==> config.mk <==
export PLATFORM = asap7
export DESIGN_NAME = fifo_serializer
export DESIGN_NICKNAME = d
export VERILOG_FILES = /design/src/rtl/fifo_serializer.sv
export SDC_FILE = /design/constraint.sdc
export NUM_CORES = 1
export LEC_CHECK = 0
export BUFFER_PORTS_ARGS = -buffer_cell BUFx2_ASAP7_75t_R
export CAP_MARGIN = 20
export CORE_ASPECT_RATIO = 2
export CORE_MARGIN = 1
export CORE_UTILIZATION = 60
export CORNER = TC
export DETAILED_ROUTE_END_ITERATION = 10
export GPL_TIMING_DRIVEN = 0
export PLACE_DENSITY = 0.9
export SYNTH_ARGS = -nofsm -noshare
export SYNTH_HDL_FRONTEND = slang
export SYNTH_SLANG_ARGS = --single-unit
==> constraint.sdc <==
# times in ps, capacitances in fF
create_clock -name clk -period 880 [get_ports clk]
set_input_delay 176 -clock clk [delete_from_list [all_inputs] [get_ports clk]]
set_output_delay 176 -clock clk [all_outputs]
set_load 1 [all_outputs]
==> src/rtl/fifo_serializer.sv <==
// Drain stage for a show-ahead FIFO: pops one IN_WIDTH entry and emits it as
// RATIO narrower valid/ready beats, LSB slice first, with the final beat tagged.
module fifo_serializer #(
  parameter int IN_WIDTH  = 64,
  parameter int OUT_WIDTH = 16
) (
  input  logic                 clk,
  input  logic                 reset,
  input  logic                 flush_en,
  input  logic                 fifo_empty,
  input  logic [IN_WIDTH-1:0]  fifo_value,
  output logic                 fifo_dequeue_en,
  output logic                 out_valid,
  input  logic                 out_ready,
  output logic [OUT_WIDTH-1:0] out_data,
  output logic                 out_last,
  output logic                 busy
);

  localparam int RATIO = IN_WIDTH / OUT_WIDTH;
  localparam int BW    = $clog2(RATIO);

  typedef enum logic {
    ST_IDLE,
    ST_HOLD
  } state_e;

  state_e              state_q;
  logic [IN_WIDTH-1:0] sreg_q;
  logic [IN_WIDTH-1:0] sreg_d;
  logic [BW-1:0]       beat_q;
  logic [BW-1:0]       beat_d;
  logic                holding;
  logic                last_beat;
  logic                transfer;
  logic                can_load;

  assign holding   = (state_q == ST_HOLD);
  assign last_beat = holding && (beat_q == BW'(RATIO - 1));
  assign transfer  = holding && out_ready;

  // Reloading on the accepted last beat is what gives zero-bubble entry turnover.
  assign can_load        = !holding || (transfer && last_beat);
  assign fifo_dequeue_en = can_load && !fifo_empty && !flush_en && !reset;

  assign out_valid = holding;
  assign busy      = holding;
  assign out_data  = sreg_q[OUT_WIDTH-1:0];
  assign out_last  = last_beat;

  always_comb begin
    sreg_d = sreg_q >> OUT_WIDTH;
    beat_d = beat_q + BW'(1);
  end

  always_ff @(posedge clk or posedge reset) begin
    if (reset) begin
      state_q <= ST_IDLE;
      sreg_q  <= '0;
      beat_q  <= '0;
    end else if (flush_en) begin
      state_q <= ST_IDLE;
      beat_q  <= '0;
    end else if (fifo_dequeue_en) begin
      state_q <= ST_HOLD;
      sreg_q  <= fifo_value;
      beat_q  <= '0;
    end else if (transfer) begin
      if (last_beat) begin
        state_q <= ST_IDLE;
        beat_q  <= '0;
      end else begin
        sreg_q <= sreg_d;
        beat_q <= beat_d;
      end
    end
  end

  a_no_deq_when_empty: assert property (@(posedge clk) disable iff (reset)
    !(fifo_dequeue_en && fifo_empty));

endmodule

==> asap7_excerpts/config.mk <==
# Some lines of asap7/config.mk
# The design's config.mk overrides what is set with ?=.
export DONT_USE_CELLS          = *x1p*_ASAP7* *xp*_ASAP7*
export DONT_USE_CELLS          += SDF* ICG*
export IO_PLACER_H             ?= M4
export IO_PLACER_V             ?= M5
export MIN_ROUTING_LAYER       ?= M2
export MIN_CLK_ROUTING_LAYER   ?= M4
export MAX_ROUTING_LAYER       ?= M7
==> asap7_excerpts/tech.lef <==
# Some lines of asap7/lef/asap7_tech_1x_201209.lef
LAYER M2
  TYPE ROUTING ;
  DIRECTION HORIZONTAL ;
  WIDTH 0.018 ;
  PITCH 0.045 0.036 ;
END M2
LAYER M3
  TYPE ROUTING ;
  DIRECTION VERTICAL ;
  PITCH 0.036 ;
  WIDTH 0.018 ;
END M3
LAYER M4
  TYPE ROUTING ;
  DIRECTION HORIZONTAL ;
  PITCH 0.048 ;
  WIDTH 0.024 ;
END M4
LAYER M5
  TYPE ROUTING ;
  DIRECTION VERTICAL ;
  PITCH 0.048 ;
  WIDTH 0.024 ;
END M5
LAYER M6
  TYPE ROUTING ;
  DIRECTION HORIZONTAL ;
  PITCH 0.064 ;
  WIDTH 0.032 ;
END M6
LAYER M7
  TYPE ROUTING ;
  DIRECTION VERTICAL ;
  PITCH 0.064 ;
  WIDTH 0.032 ;
  TYPE ROUTING ;
  DIRECTION VERTICAL ;
END M7
# Some lines of asap7/lef/asap7sc7p5t_28_R_1x_220121a.lef
SITE asap7sc7p5t
  CLASS CORE ;
  SIZE 0.054 BY 0.270 ;
END asap7sc7p5t
==> asap7_excerpts/setRC.tcl <==
# Some lines of asap7/setRC.tcl
# Resistance in kohm and capacitance in fF, per um of wire. Final timing uses extracted values instead.
set_layer_rc -layer M2 -resistance 4.62311E-02 -capacitance 1.84542E-01
set_layer_rc -layer M3 -resistance 3.63251E-02 -capacitance 1.53955E-01
set_layer_rc -layer M4 -resistance 2.03083E-02 -capacitance 1.89434E-01
set_layer_rc -layer M5 -resistance 1.93005E-02 -capacitance 1.71593E-01
set_layer_rc -layer M6 -resistance 1.18619E-02 -capacitance 1.76146E-01
set_layer_rc -layer M7 -resistance 1.25311E-02 -capacitance 1.47030E-01
set_wire_rc -signal -resistance 3.23151E-02 -capacitance 1.73323E-01
set_wire_rc -clock -resistance 5.13971E-02 -capacitance 1.44549E-01
==> asap7_excerpts/cells.lib <==
/* Excerpt of the cell library that the flow read, with its values unchanged. Cells: for some kinds
   of gate, the type with the most instances after synthesis (run 1). Some cells of the worst setup
   path after synthesis (run 1) are included. Some of that path's arcs have their delay table, with
   only the index points near the path's slews and loads. Units and nominal conditions, the same in
   each file, are given once. Everything else is left out. */
/* asap7/lib/NLDM/asap7sc7p5t_AO_RVT_TT_nldm_211120.lib.gz */
library (asap7sc7p5t_AO_RVT_TT_nldm_211120) {
  delay_model : table_lookup;
  capacitive_load_unit (1,ff);
  leakage_power_unit : "1pW";
  time_unit : "1ps";
  voltage_unit : "1V";
  nom_temperature : 25;
  nom_voltage : 0.7;
  operating_conditions (PVT_0P7V_25C) {
    process : 1;
    temperature : 25;
    voltage : 0.7;
  }
  cell (AO21x2_ASAP7_75t_R) {
    area : 0.10206;
    leakage_power () {
      value : 173.034;
    }
    pin (Y) {
      direction : output;
      function : "(A1 * A2) + (B)";
    }
    pin (A1) {
      direction : input;
      capacitance : 0.556339;
    }
    pin (A2) {
      direction : input;
      capacitance : 0.5718;
    }
    pin (B) {
      direction : input;
      capacitance : 0.572446;
    }
  }
}
/* asap7/lib/NLDM/asap7sc7p5t_INVBUF_RVT_TT_nldm_220122.lib.gz */
library (asap7sc7p5t_INVBUF_RVT_TT_nldm_211120) {
  lu_table_template (delay_template_7x7_x1) {
    variable_1 : input_net_transition;
    variable_2 : total_output_net_capacitance;
  }
  cell (BUFx6f_ASAP7_75t_R) {
    area : 0.1458;
    pin (Y) {
      direction : output;
      function : "A";
      timing () {
        related_pin : "A";
        timing_sense : positive_unate;
        timing_type : combinational;
        cell_rise (delay_template_7x7_x1) {
          index_1 ("10, 20, 40");
          index_2 ("2.88, 5.76, 11.52, 23.04");
          values ( \
            "16.4199, 18.8364, 23.095, 31.0416", \
            "19.7255, 22.1322, 26.3731, 34.3126", \
            "24.7103, 27.1907, 31.4782, 39.4574" \
          );
        }
      }
    }
    pin (A) {
      direction : input;
      capacitance : 1.20287;
    }
  }
  cell (INVx1_ASAP7_75t_R) {
    area : 0.04374;
    leakage_power () {
      value : 51.1588;
    }
    pin (Y) {
      direction : output;
      function : "!A";
    }
    pin (A) {
      direction : input;
      capacitance : 0.619928;
    }
  }
  cell (INVx2_ASAP7_75t_R) {
    area : 0.05832;
    pin (Y) {
      direction : output;
      function : "!A";
      timing () {
        related_pin : "A";
        timing_sense : negative_unate;
        timing_type : combinational;
        cell_rise (delay_template_7x7_x1) {
          index_1 ("5, 10, 20");
          index_2 ("1.44, 2.88, 5.76, 11.52, 23.04, 46.08, 92.16");
          values ( \
            "6.49347, 9.41474, 15.2047, 26.5584, 49.3146, 94.8683, 185.85", \
            "8.27935, 11.1874, 16.9408, 28.3718, 51.0889, 96.5722, 187.521", \
            "11.0707, 14.8192, 20.7805, 32.1129, 54.7735, 100.292, 191.147" \
          );
        }
      }
    }
    pin (A) {
      direction : input;
      capacitance : 1.19281;
    }
  }
}
/* asap7/lib/NLDM/asap7sc7p5t_SEQ_RVT_TT_nldm_220123.lib */
library (asap7sc7p5t_SEQ_RVT_TT_nldm_220123) {
  cell (DFFASRHQNx1_ASAP7_75t_R) {
    area : 0.37908;
    leakage_power () {
      value : 288.555;
    }
    pin (QN) {
      direction : output;
      function : "IQN";
    }
    pin (CLK) {
      direction : input;
      capacitance : 0.462899;
    }
    pin (D) {
      direction : input;
      capacitance : 0.561679;
    }
    pin (RESETN) {
      direction : input;
      capacitance : 0.73979;
    }
    pin (SETN) {
      direction : input;
      capacitance : 1.07945;
    }
    ff (IQN,IQNN) {
      clear : "!SETN";
      clocked_on : "CLK";
      next_state : "!D";
      preset : "!RESETN";
    }
  }
}
/* asap7/lib/NLDM/asap7sc7p5t_SIMPLE_RVT_TT_nldm_211120.lib.gz */
library (asap7sc7p5t_SIMPLE_RVT_TT_nldm_211120) {
  lu_table_template (delay_template_7x7_x1) {
    variable_1 : input_net_transition;
    variable_2 : total_output_net_capacitance;
  }
  cell (AND3x1_ASAP7_75t_R) {
    area : 0.08748;
    pin (Y) {
      direction : output;
      function : "(A * B * C)";
      timing () {
        related_pin : "C";
        timing_sense : positive_unate;
        timing_type : combinational;
        cell_rise (delay_template_7x7_x1) {
          index_1 ("160, 320");
          index_2 ("0.72, 1.44");
          values ( \
            "39.6781, 43.7865", \
            "48.1156, 52.6303" \
          );
        }
      }
    }
    pin (A) {
      direction : input;
      capacitance : 0.589755;
    }
    pin (B) {
      direction : input;
      capacitance : 0.553015;
    }
    pin (C) {
      direction : input;
      capacitance : 0.55229;
    }
  }
  cell (NAND2x2_ASAP7_75t_R) {
    area : 0.1458;
    pin (Y) {
      direction : output;
      function : "(!A) + (!B)";
      timing () {
        related_pin : "B";
        timing_sense : negative_unate;
        timing_type : combinational;
        cell_fall (delay_template_7x7_x1) {
          index_1 ("5, 10, 20");
          index_2 ("1.44, 2.88, 5.76");
          values ( \
            "6.6907, 8.81824, 12.998", \
            "8.28015, 10.4692, 14.6821", \
            "10.3667, 13.2746, 17.8812" \
          );
        }
      }
    }
    pin (A) {
      direction : input;
      capacitance : 1.92205;
    }
    pin (B) {
      direction : input;
      capacitance : 2.03952;
    }
  }
}
-- Word-level counts from Yosys, hierarchy flattened
Cells that the tools add are included.
Widths: inputs -> output; s select.
- add/sub/neg operators: 1
- equality and inequality tests: 2
- mux-type cells: 11
- shift-type cells: 0
- order comparisons: 0
- multipliers: 0
- div/mod/pow operators: 0
- bitwise operators: 1
- reduce and logical (&&, ||, !) cells: 16
- operators by type and width (operator ; number):
    $mux 64 ; 3
    $mux 2 ; 4
    $logic_and 1x1->1 ; 6
    $reduce_bool 3->1 ; 2
    $logic_not 1->1 ; 4
    $mux 1 ; 4
    $reduce_and 3->1 ; 1
    $add 2x1->2 const B ; 1
    $eq 2x2->1 const B ; 1
    $ne 2x2->1 const B ; 1
    $reduce_and 2->1 ; 1
    $reduce_bool 2->1 ; 1
    $logic_or 1x1->1 ; 1
    $not 1->1 ; 1
- memory bits (writable): 0
- memories: 0
- bits in latches: 0
- memory bits (read-only): 0
- register bits after elaboration: 67
- logic and storage cells: 34

-- Depth between registers and ports, before layout
Gate-level depths: netlist (run 1).
- word-level depth: 9
- depth in mapped cells: 8

-- Worst setup path after synthesis (run 1)
Ideal clock, no wire load.
- kind: input-to-output
- from: in reset
- to: out fifo_dequeue_en
- path slack: 296.8 ps
- stages on the path: 7
- data required time: 704.0 ps
- arrival time: 407.2 ps
- path through: INVx2 -> AND3x1 -> BUFx6f -> NAND2x2 -> INVx2 -> BUFx6f -> BUFx6f
- longest elaborated chain between the ends: 2
- RTL lines (what ; RTL line ; text):
    from (decl) ; 8 ; input logic reset,
    $logic_not 1->1 (no line) ; -- ;
    $logic_and 1x1->1 ; 44 ; assign fifo_dequeue_en = can_load && !fifo_empty && !flush_en && !reset;
    to (decl) ; 12 ; output logic fifo_dequeue_en,
Every way passes these cells.

-- Worst setup path after layout (run 1)
Ends and elaborated chain as after synthesis.

-- Cells and area after synthesis (run 1), for the excerpt's cell types
- cells by type (cell type ; number ; area of all instances (µm²)):
    DFFASRHQNx1 ; 67 ; 25.398
    INVx1 ; 52 ; 2.274
    AO21x2 ; 35 ; 3.572
    BUFx6f ; 12 ; 1.750
    AND3x1 ; 2 ; 0.175
    INVx2 ; 2 ; 0.117
    NAND2x2 ; 1 ; 0.146
    types not in the excerpt (21) ; 163 ; 18.590
    total ; 334 ; 52.021

-- Slew, load and delay along the worst setup path after synthesis (run 1)
Ideal clock, no wire load.
- kind: input-to-output
- input arrival: 176.0 ps
- arcs (cell type ; arc ; transitions ; slew at the input (ps) ; fanout ; output load (fF) ; cell delay (ps)):
    INVx2 ; A to Y ; fall to rise ; 0.0 ; 68 ; 50.12 ; 101.1
    AND3x1 ; C to Y ; rise to rise ; 220.5 ; 1 ; 1.20 ; 45.7
    BUFx6f ; A to Y ; rise to rise ; 20.3 ; 9 ; 6.06 ; 22.4
    NAND2x2 ; B to Y ; rise to fall ; 13.4 ; 3 ; 2.27 ; 10.4
    INVx2 ; A to Y ; fall to rise ; 12.1 ; 4 ; 2.80 ; 11.8
    BUFx6f ; A to Y ; rise to rise ; 15.0 ; 10 ; 5.12 ; 19.9
    BUFx6f ; A to Y ; rise to rise ; 11.9 ; 10 ; 6.15 ; 19.8
- arrival time: 407.2 ps
- data required time: 704.0 ps
- path slack: 296.8 ps

==> metrics.md, run 1 <==
| Metric | Value |
|---|---|
| Cell taking the most area after synthesis | DFFASRHQNx1 |
| Max-cap violations | 0 |
| Share of cells above drive strength 1 | approximately 45% |
| Starting Density | between 60% and 70% |
| Top cell type's share of synthesized area | between 40% and 50% |
| Clk pin slew, worst setup/hold paths | 22 ps |
| Clock Latency Late Sink | ~63 ps |
| Post-DRT Antenna Nets | 0 |
| N_diodes | 0 |
| Num rows | 48 |
| Required @ worst endpoint | about 700 ps |
| CP endpoint kind | primary output |
| Routed len/inst | 1.89 microns |
| Setup crit start | reset |
| Resized cells post-CTS | 0 |
| Vias in the first global route | 3,858 |
| Total gr overflow | 0 |
| WS Path Type | in -> out |
| Final cycle utilization of the critical path | around 64% |
| Placeable Area | 84.7 sq um |
| Post-cts hold buffer count | 0 |
| Setup WS post-layout | around 310 ps |
| Detailed-placement wirelength estimate | around 900 microns |
| TritonCTS clock tree | done |
| Post-route DRC | 0 |
| Gr usage total | 11.1% |
| Average cell area after synthesis | 0.156 sq um |
| Non-filler instance count after layout | 600 |
| CP max FO | 19 |
| Worst vdd ir | 0.810 mV |
| Sequential cell area fraction in the yosys report | 48.8% |
| IO Port Bufs | 88 |
| Post-synth cell types | 28 |
| Multi-input logic area | approximately 20 sq um |
| Ys Warns | 1 |
| Slew headroom | 73.1% |
| Starting DRT DRC Count | between 80 and 90 |
| Post-Syn Area | 52.0 sq um |
| Final Hold Viols | 0 |
| CP startpoint kind | input port |
| Clk buf depth | 2 |
| First-pass DRT Iterations | 4 |
| Synth area leaders | DFFASRHQNx1 (49%), AOI221x1 (7.1%), AO21x2 (6.9%), BUFx2 (4.8%), INVx1 (4.4%) |
| Final wirelength | approximately 1100 microns |
| Final setup viols | 0 |
| Unrepaired setup endpoints after global routing | no |
| Pleak | between 0.04 and 0.05 uW |
| # Post-CTS Setup Buffers | 0 |
| Area Growth Syn to Fin | 27.4% |
| I/O pins | 89 |
| Setup TNS | 0 ps |
| Die Footprint | approximately 130 sq um |
| First-pass GRT wire length | 1820 microns |
| Worst-Margin Slew | around 86 ps |
| Arr. time, crit path | around 390 ps |
| Routability Congestion | 0.537 |
| Worst r2r src | beat_q[0] |
| R2R cell count | 6 |
| Post-Place Worst Slack | approximately 220 ps |
| Clock sink total | 67 |
| Nets | between 500 and 600 |
| Setup Skew | around 3.7 ps |
| Status | finished, final reports clean |
| Die Ht | about 15 microns |
| Largest net degree at the start of global routing | 69 |
| Mapped Cells | about 330 |
| Cell count after placement | between 500 and 600 |
| Fillers | 396 |
| Clock Root Buffer | BUFx4 |
| Via density | 6.49 |
| Crit path capture | fifo_dequeue_en |
| R2r setup slk | a little over 600 ps |
| H-Tree Level Count | 3 |
| Inserted Clock Buffers | 9 |
| Via count | slightly below 4,000 |
| Placed instance area | 64.1 sq um |
| Storage element area | between 20 and 30 sq um |
| Synthesized flop and latch total | 67 |
| Slew Viols, Final | 0 |
| Crit path time final | about 570 ps |
| Max frequency | between 1500 and 2000 MHz |
| PD cells | between 3000 and 4000 nW/um^2 |
| Total power | approximately 250 uW |
| Hold Path Class | reg -> reg |
| Die Wd | ~8.6 microns |
| Reg-to-reg endpoint | sreg_q[1] |
| Post-route cell area | between 60 and 70 sq um |
==> synth_stat cells <==
library cell  number
AO21x1            17
INVx1             52
BUFx4f             1
AND2x2             1
NOR2x2             1
AND5x1            18
AO221x2           14
NAND2x2            1
OR3x1              2
OAI21x1            1
BUFx2             34
OR2x2              1
TIEHIx1            1
NOR2x1            14
OR4x2              1
AND4x2             1
DFFASRHQNx1       67
BUFx6f            12
AND4x1             1
AOI221x1          18
AO21x2            35
AND3x1             2
OA211x2           16
INVx2              2
OA21x2             2
XOR2x2             1
AO32x1            16
BUFx3              2
==> layout by cell type, fill, tap and decap left out, types with 9 or more instances in the layout <==
master	synthesis	layout
AND5x1	18	18
AO21x1	17	17
AO21x2	35	35
AO221x2	14	14
AO32x1	16	16
AOI221x1	18	18
BUFx2	34	123
BUFx4	0	9
BUFx6f	12	12
DFFASRHQNx1	67	67
INVx1	52	52
NOR2x1	14	14
OA211x2	16	16
TIEHIx1	1	67
==> cell families (layout without fill, tap and decap cells) <==
| family | Yosys count | after routing | synth area share [%] |
|---|---|---|---|
| XOR/XNOR | 1 | 1 | 0.308 |
| buffers and inverters | 103 | 207 | 13.3 |
| AO/OA/AOI/OAI | 119 | 119 | 28.9 |
| other | 1 | 67 | 0.0841 |
| flip-flops | 67 | 67 | 48.8 |
| AND/OR/NAND/NOR | 43 | 43 | 8.60 |
==> worst min-delay path by stage <==
stage / start / to / slack (ps) / cells past startpoint
final: sreg_q[8] / sreg_q[8] / 70 / 2
after global routing: sreg_q[9] / sreg_q[9] / 72 / 2
after CTS: sreg_q[8] / sreg_q[8] / 70 / 2
after detailed placement: sreg_q[8] / sreg_q[8] / 70 / 2
after global placement: sreg_q[12] / sreg_q[12] / 70 / 2
after floorplan: sreg_q[10] / sreg_q[10] / 68 / 2
==> per-layer routing <==
layer	GRT usage, %	vias to the layer above	part of all wire [%]	wire [microns]
M1	-	1461	-	-
M2	20.1	2066	27	306
M3	25.2	311	56	633
M4	3.69	57	11	122
M5	4.92	0	6.0	68
M6	0	0	0	0
M7	0	-	0	0
==> sequential cells by signal, summed over array words and instances (netlist names) <==
name    flops
busy        1
sreg_q     64
beat_q      2
==> power by group <==
| part | internal, uW | switching [uW] |
|---|---|---|
| logic | 44.4 | 33.3 |
| registers | 103 | 10.9 |
| clock network | 27.9 | 30.1 |
| total | 175 | 74.3 |
==> metrics by stage <==
| step | hold WS (ps) | util [%] |
|---|---|---|
| 3_5_place_dp | 70.2 | 75.7 |
| 6_report | 69.7 | 78.2 |
| 2_1_floorplan | 68.1 | - |
| 3_3_place_gp | 69.7 | 75.7 |
| 4_1_cts | 70.0 | 77.5 |
| 5_1_grt | 72.0 | 78.2 |
==> critical path: stages <==
cell     delay, ps
BUFx2           18
INVx2           40
AND3x1          37
BUFx6f          23
NAND2x2         13
INVx2           13
BUFx6f          21
BUFx6f          22
BUFx2           20
==> cell type report <==
cell class	count	share of cell area, %
sequential	67	38.3
multi-input combinational	163	29.7
timing repair buffer	90	10.7
buffer	49	6.82
tie	67	4.42
tap	96	4.23
inverter	54	3.61
clock buffer	12	2.02
clock inverter	2	0.220
(Power assumes the default switching activity.)
==> run 2: changes to the inputs <==
- CORE_UTILIZATION: 60 -> 50
- PLACE_DENSITY: 0.9 -> 0.8
- clock period: 880 -> 520 ps (I/O delays scaled with it)
==> metrics.md, run 2 (synthesis gave the netlist of run 1 again) <==
| Metric | Value |
|---|---|
| Status | finished, final reports clean (unchanged) |
| Clock Root Buffer | BUFx4 (unchanged) |
| Clock Latency Late Sink | 63 ps (about the same) |
| Hold Path Class | in -> async (was reg -> reg) |
| Wl on M2 | 331 microns (was 306 microns) |
| Vias in the first global route | 3,900 (was 3,858) |
| Largest net degree at the start of global routing | 69 (unchanged) |
| Max frequency | 2350 MHz |
| Most common cell after layout, fill and taps aside | BUFx2 (unchanged) |
| Starting DRT DRC Count | 62 (was 87) |
| Clk buf depth | 2 (unchanged) |
| Final wirelength | 1140 microns (was 1130 microns) |
| First-pass GRT wire length | 1790 microns (was 1820 microns) |
| Largest Register | sreg_q (unchanged) |
| Gr usage total | 9.55% (was 11.1%) |
| Required @ worst endpoint | 416 ps (was 704 ps) |
| Num rows | 53 (was 48) |
| CP dominant cell by count | BUFx6f (unchanged) |
| IO Port Bufs | 88 (unchanged) |
| Resized cells post-CTS | 0 (unchanged) |
| N_diodes | 0 (unchanged) |
| Cell Chain, Critical Path | BUFx2 -> INVx2 -> AND3x1 -> BUFx6f -> NAND2x2 -> INVx2 -> BUFx6f -> BUFx6f -> BUFx2 (unchanged) |
| Routability Congestion | 0.570 (was 0.537) |
| Max reg flops | 64 (unchanged) |
| CP max stage cell | INVx2 (unchanged) |
| Worst vdd ir | 1.57 mV (was 0.810 mV) |
| Worst-Margin Slew | 90.2 ps (was 86.2 ps) |
| Worst stage delay on the critical path | 42 ps (was 40 ps) |
| Routed len/inst | 1.87 microns (was 1.89 microns) |
| Post-route DRC | 0 (unchanged) |
| CP startpoint kind | input port (unchanged) |
| PD cells | 6630 nW/um^2 (was 3760 nW/um^2) |
| First-pass DRT Iterations | 4 (unchanged) |
| Slew headroom | 71.8% (was 73.1%) |
| Total gr overflow | 0 (unchanged) |
| WS Path Type | in -> out (unchanged) |
| H-Tree Level Count | 3 (unchanged) |
| Share of cells above drive strength 1 | 45.7% (was 45.4%) |
| Clock sink total | 67 (unchanged) |
| Die Ht | 16.4 microns (was 15.2 microns) |
| I/O pins | 89 (unchanged) |
| Crit-path leading delay family | buffers and inverters (unchanged) |
| Setup Skew | 4.37 ps (was 3.70 ps) |
| Setup TNS | 0 ps (unchanged) |
| Sw Share | 28.9% (was 29.8%) |
| Crit path time final | 425 ps |
| Psw | 128 uW (was 74.3 uW) |
| M4 wire len | 92 microns (was 122 microns) |
| Area Growth Syn to Fin | 28.8% (was 27.4%) |
| Slew Viols, Final | 0 (unchanged) |
| Internal power | 316 uW (was 175 uW) |
| CP Buf/Inv Count | 7 (unchanged) |
| WL M3 | 638 microns (was 633 microns) |
| Placeable Area | 103 sq um (was 84.7 sq um) |
| Unrepaired setup endpoints after global routing | no (unchanged) |
| Starting Density | 50.6% (was 61.4%) |
| Final cycle utilization of the critical path | 81.8% |
| CP endpoint kind | primary output (unchanged) |
| Inserted Clock Buffers | 9 (unchanged) |
| Post-DRT Antenna Nets | 0 (unchanged) |
| Pleak | 0.0454 uW (was 0.0447 uW) |
| Via density | 6.28 (was 6.49) |
| Total power | 445 uW (was 249 uW) |
| TritonCTS clock tree | done (unchanged) |
| Clk pin slew, worst setup/hold paths | 22 ps (about the same) |
| Die Footprint | 151 sq um (was 130 sq um) |
| Arr. time, crit path | 321 ps (was 391 ps) |
| # Post-CTS Setup Buffers | 0 (unchanged) |
| Post-cts hold buffer count | 0 (unchanged) |
| Max-cap violations | 0 (unchanged) |
| Die Wd | 9.21 microns (was 8.58 microns) |
| Commonest non-fill, non-tap cells in the layout | BUFx2 (122), DFFASRHQNx1 (67), TIEHIx1 (67), INVx1 (52), AO21x2 (35) (was BUFx2 (123), DFFASRHQNx1 (67), TIEHIx1 (67), INVx1 (52), AO21x2 (35)) |
| Detailed-placement wirelength estimate | 925 microns (was 897 microns) |
| Clock power share | 27.5% (was 23.3%) |
| Final setup viols | 0 (unchanged) |
| Via count | 3,843 (was 3,895) |
| CP max FO | 18 (was 19) |
| Flop pwr share | 43.1% (was 45.5%) |
| Gate power share | 29.3% (was 31.2%) |
| Final Hold Viols | 0 (unchanged) |
| Nets | 570 (unchanged) |
[run 2: cell count changes in the layout (fill, tap and decap cells not counted), sizes merged]
| cell | delta |
|---|---|
| BUF | +2 |
[run 2: layer usage]
| metal | vias to the layer above | track usage [%] | share of wire, % |
|---|---|---|---|
| M2 | 2075 | 16.3 | 29 |
| M5 | 0 | 4.88 | 7.0 |
| M4 | 69 | 2.75 | 8.1 |
| M6 | 0 | 0 | 0 |
| M1 | 1463 | - | - |
| M3 | 236 | 22.4 | 56 |
| M7 | - | 0 | 0 |
[run 2: power by group through the flow]
| stage | clock network [uW] | registers (uW) | logic, uW |
|---|---|---|---|
| 5_1_grt | 128 | 194 | 137 |
| 3_3_place_gp | 0 | 195 | 127 |
| 3_5_place_dp | 0 | 196 | 129 |
| 2_1_floorplan | 0 | 192 | 99.5 |
| 4_1_cts | 123 | 192 | 130 |
| 6_report | 122 | 192 | 130 |
[run 2: path summary, 6_finish.rpt]
| path | from | end | slack [ps] | cells past startpoint |
|---|---|---|---|---|
| hold reg to reg | sreg_q[12] | sreg_q[12] | 69 | 2 |
| min in group clk | fifo_value[43] | sreg_q[43] | 60 | 2 |
| setup / recovery | reset | fifo_dequeue_en | 95 | 9 |
| hold / removal | reset | sreg_q[61] | 59 | 2 |
| setup reg to reg | beat_q[0] | sreg_q[4] | 246 | 6 |
| max in group asynchronous | reset | sreg_q[17] | 386 | 3 |
[run 2: metrics by stage]
step / cells / util, % / hold slack [ps] / setup WS [ps] / area, sq um
4_1_cts: 610 / 64.6 / 59.3 / 1.33 / 66.4
5_1_grt: 612 / 65.2 / 56.7 / 87.0 / 67.0
3_3_place_gp: 594 / 62.7 / 69.7 / 3.45 / 64.4
6_report: 612 / 65.2 / 59.5 / 94.7 / 67.0
2_1_floorplan: 400 / - / 68.1 / 80.8 / 54.9
3_5_place_dp: 594 / 62.7 / 70.5 / 2.16 / 64.4
[run 2: cell type report]
| cell class | instances | area, sq um |
|---|---|---|
| Buffer | 49 | 4.52 |
| Clock buffer | 14 | 1.85 |
| Clock inverter | 2 | 0.160 |
| Fill cell | 589 | 35.8 |
| Inverter | 54 | 2.39 |
| Multi-Input combinational cell | 163 | 19.7 |
| Sequential cell | 67 | 25.4 |
| Tap cell | 106 | 3.09 |
| Tie cell | 67 | 2.93 |
| Timing Repair Buffer | 90 | 7.00 |
==> run 3: changes to the inputs <==
- CORE_UTILIZATION: 50 -> 55
- PLACE_DENSITY: 0.8 -> 0.83
- clock period: 520 -> 410 ps (I/O delays scaled with it)
==> metrics.md, run 3 (synthesis gave the netlist of run 1 again) <==
| Metric | Value |
|---|---|
| Starting Density | 56.6% (was 50.6%) |
| Multi-input logic area | 19.7 sq um (unchanged) |
| H-Tree Level Count | 3 (unchanged) |
| Share of cells above drive strength 1 | 45.3% (was 45.7%) |
| Worst r2r src | beat_q[0] (unchanged) |
| First-pass DRT Iterations | 4 (unchanged) |
| Worst vdd ir | 1.94 mV (was 1.57 mV) |
| Slew Viols, Final | 0 (unchanged) |
| Die Wd | 8.88 microns (was 9.21 microns) |
| Routability Congestion | 0.551 (was 0.570) |
| Vias in the first global route | 3,908 (was 3,900) |
| Setup crit start | beat_q[0] (was reset) |
| Crit path depth | 8 (was 9) |
| Clock Latency Late Sink | 62 ps (was 63 ps) |
| Max frequency | approximately 2500 MHz |
| Commonest non-fill, non-tap cells in the layout | BUFx2 (124), DFFASRHQNx1 (67), TIEHIx1 (67), INVx1 (52), AO21x2 (35) (was BUFx2 (122), DFFASRHQNx1 (67), TIEHIx1 (67), INVx1 (52), AO21x2 (35)) |
| Total gr overflow | 0 (unchanged) |
| CP startpoint kind | flip-flop (was input port) |
| Internal power | 385 uW (was 316 uW) |
| Starting DRT DRC Count | 85 (was 62) |
| Routed len/inst | 1.89 microns (was 1.87 microns) |
| WS Path Type | reg -> out (was in -> out) |
| Clock sink total | 67 (unchanged) |
| Clk pin slew, worst setup/hold paths | 21 ps (was 22 ps) |
| Required @ worst endpoint | 328 ps (was 416 ps) |
| Psw | 159 uW (was 128 uW) |
| Die Ht | 15.8 microns (was 16.4 microns) |
| TritonCTS clock tree | done (unchanged) |
| Most common cell after layout, fill and taps aside | BUFx2 (unchanged) |
| Crit-path leading delay family | buffers and inverters (unchanged) |
| Clock power share | 25.1% (was 27.5%) |
| Cell Chain, Critical Path | NOR2x2 -> AO21x1 -> BUFx6f -> NAND2x2 -> INVx2 -> BUFx6f -> BUFx6f -> BUFx2 (was BUFx2 -> INVx2 -> AND3x1 -> BUFx6f -> NAND2x2 -> INVx2 -> BUFx6f -> BUFx6f -> BUFx2) |
| Clock Root Buffer | BUFx4 (unchanged) |
| First-pass GRT wire length | 1830 microns (was 1790 microns) |
| Max-cap violations | 0 (unchanged) |
| Largest Register | sreg_q (unchanged) |
| Resized cells post-CTS | 2 (was 0) |
| Arr. time, crit path | 312 ps (was 321 ps) |
| Placeable Area | 91.9 sq um (was 103 sq um) |
| Num rows | 50 (was 53) |
| Largest net degree at the start of global routing | 69 (unchanged) |
| R2R cell count | 6 (unchanged) |
| Unrepaired setup endpoints after global routing | no (unchanged) |
| Final Util | 71.8% (was 65.2%) |
| # Post-CTS Setup Buffers | 0 (unchanged) |
| Gate power share | 30.1% (was 29.3%) |
| CP Buf/Inv Count | 5 (was 7) |
| Nets | 568 (was 570) |
| Storage element area | 25.4 sq um (unchanged) |
| Final cycle utilization of the critical path | between 90% and 100% |
| CP dominant cell by count | BUFx6f (unchanged) |
| Final wirelength | 1140 microns (unchanged) |
| Post-cts hold buffer count | 0 (unchanged) |
| Sw Share | 29.2% (was 28.9%) |
| Crit path time final | slightly below 400 ps |
| Final setup viols | 0 (unchanged) |
| CP max FO | 10 (was 18) |
| PD cells | 8240 nW/um^2 (was 6630 nW/um^2) |
| Inserted Clock Buffers | 9 (unchanged) |
| Max reg flops | 64 (unchanged) |
| Clk buf depth | 2 (unchanged) |
| Detailed-placement wirelength estimate | 903 microns (was 925 microns) |
| Setup Skew | 3.60 ps (was 4.37 ps) |
| Setup WS post-layout | 16.0 ps (was 94.7 ps) |
| Post-route DRC | 0 (unchanged) |
| Post-Place Worst Slack | -63.2 ps (was 2.16 ps) |
| Worst-Margin Slew | 163 ps (was 90.2 ps) |
| Setup TNS | 0 ps (unchanged) |
| Gr usage total | 10.5% (was 9.55%) |
| IO Port Bufs | 88 (unchanged) |
| Post-DRT Antenna Nets | 0 (unchanged) |
| I/O pins | 89 (unchanged) |
| Via density | 6.48 (was 6.28) |
| Final Hold Viols | 0 (unchanged) |
| Total power | 544 uW (was 445 uW) |
| CP endpoint kind | primary output (unchanged) |
| Status | finished, final reports clean (unchanged) |
| Worst stage delay on the critical path | 81 ps (was 42 ps) |
| CP max stage cell | DFFASRHQNx1 (was INVx2) |
| Fillers | 521 (was 589) |
| Flop pwr share | 44.8% (was 43.1%) |
| Die Footprint | 140 sq um (was 151 sq um) |
| Hold Path Class | in -> async (unchanged) |
| N_diodes | 0 (unchanged) |
| Slew headroom | 49.1% (was 71.8%) |
| Via count | 3,909 (was 3,843) |
| Area Growth Syn to Fin | 26.8% (was 28.8%) |
| Pleak | 0.0440 uW (was 0.0454 uW) |
[run 3: worst paths after layout]
check                             endpoint  slack [ps]
max                        fifo_dequeue_en          16
min                             sreg_q[59]          35
max reg2reg                      sreg_q[1]         134
min reg2reg                     sreg_q[11]          70
max in group asynchronous       sreg_q[60]         317
min in group clk                sreg_q[43]          39
[run 3: layer usage]
metal | vias up | GRT usage [%] | routed length, microns
M4 | 64 | 3.04 | 112
M3 | 297 | 23.8 | 635
M7 | - | 0 | 0
M1 | 1458 | - | -
M6 | 0 | 0 | 0
M2 | 2090 | 19.1 | 323
M5 | 0 | 5.06 | 71
[run 3: final cells by class]
cell class	instances	share of cell area (%)
Clock buffer	14	2.45
Inverter	54	3.69
Multi-Input combinational cell	163	29.8
Buffer	49	6.85
Tap cell	100	4.42
Clock inverter	1	0.110
Timing Repair Buffer	88	9.72
Tie cell	67	4.44
Sequential cell	67	38.5
[run 3: per-stage QoR]
stage                     instance area, sq um  hold WS, ps  std cells
after floorplan                           54.9         68.1        400
after global placement                    64.2         69.7        588
after detailed placement                  64.2         70.4        588
after CTS                                 66.0         38.0        603
after global routing                      66.0         36.1        603
final                                     66.0         35.1        603
[run 3: power by group through the flow]
stage	clock network, uW	registers (uW)	logic (uW)
after floorplan	0	244	126
after global placement	0	247	160
after detailed placement	0	248	163
after CTS	137	244	164
after global routing	143	246	173
final	137	243	164
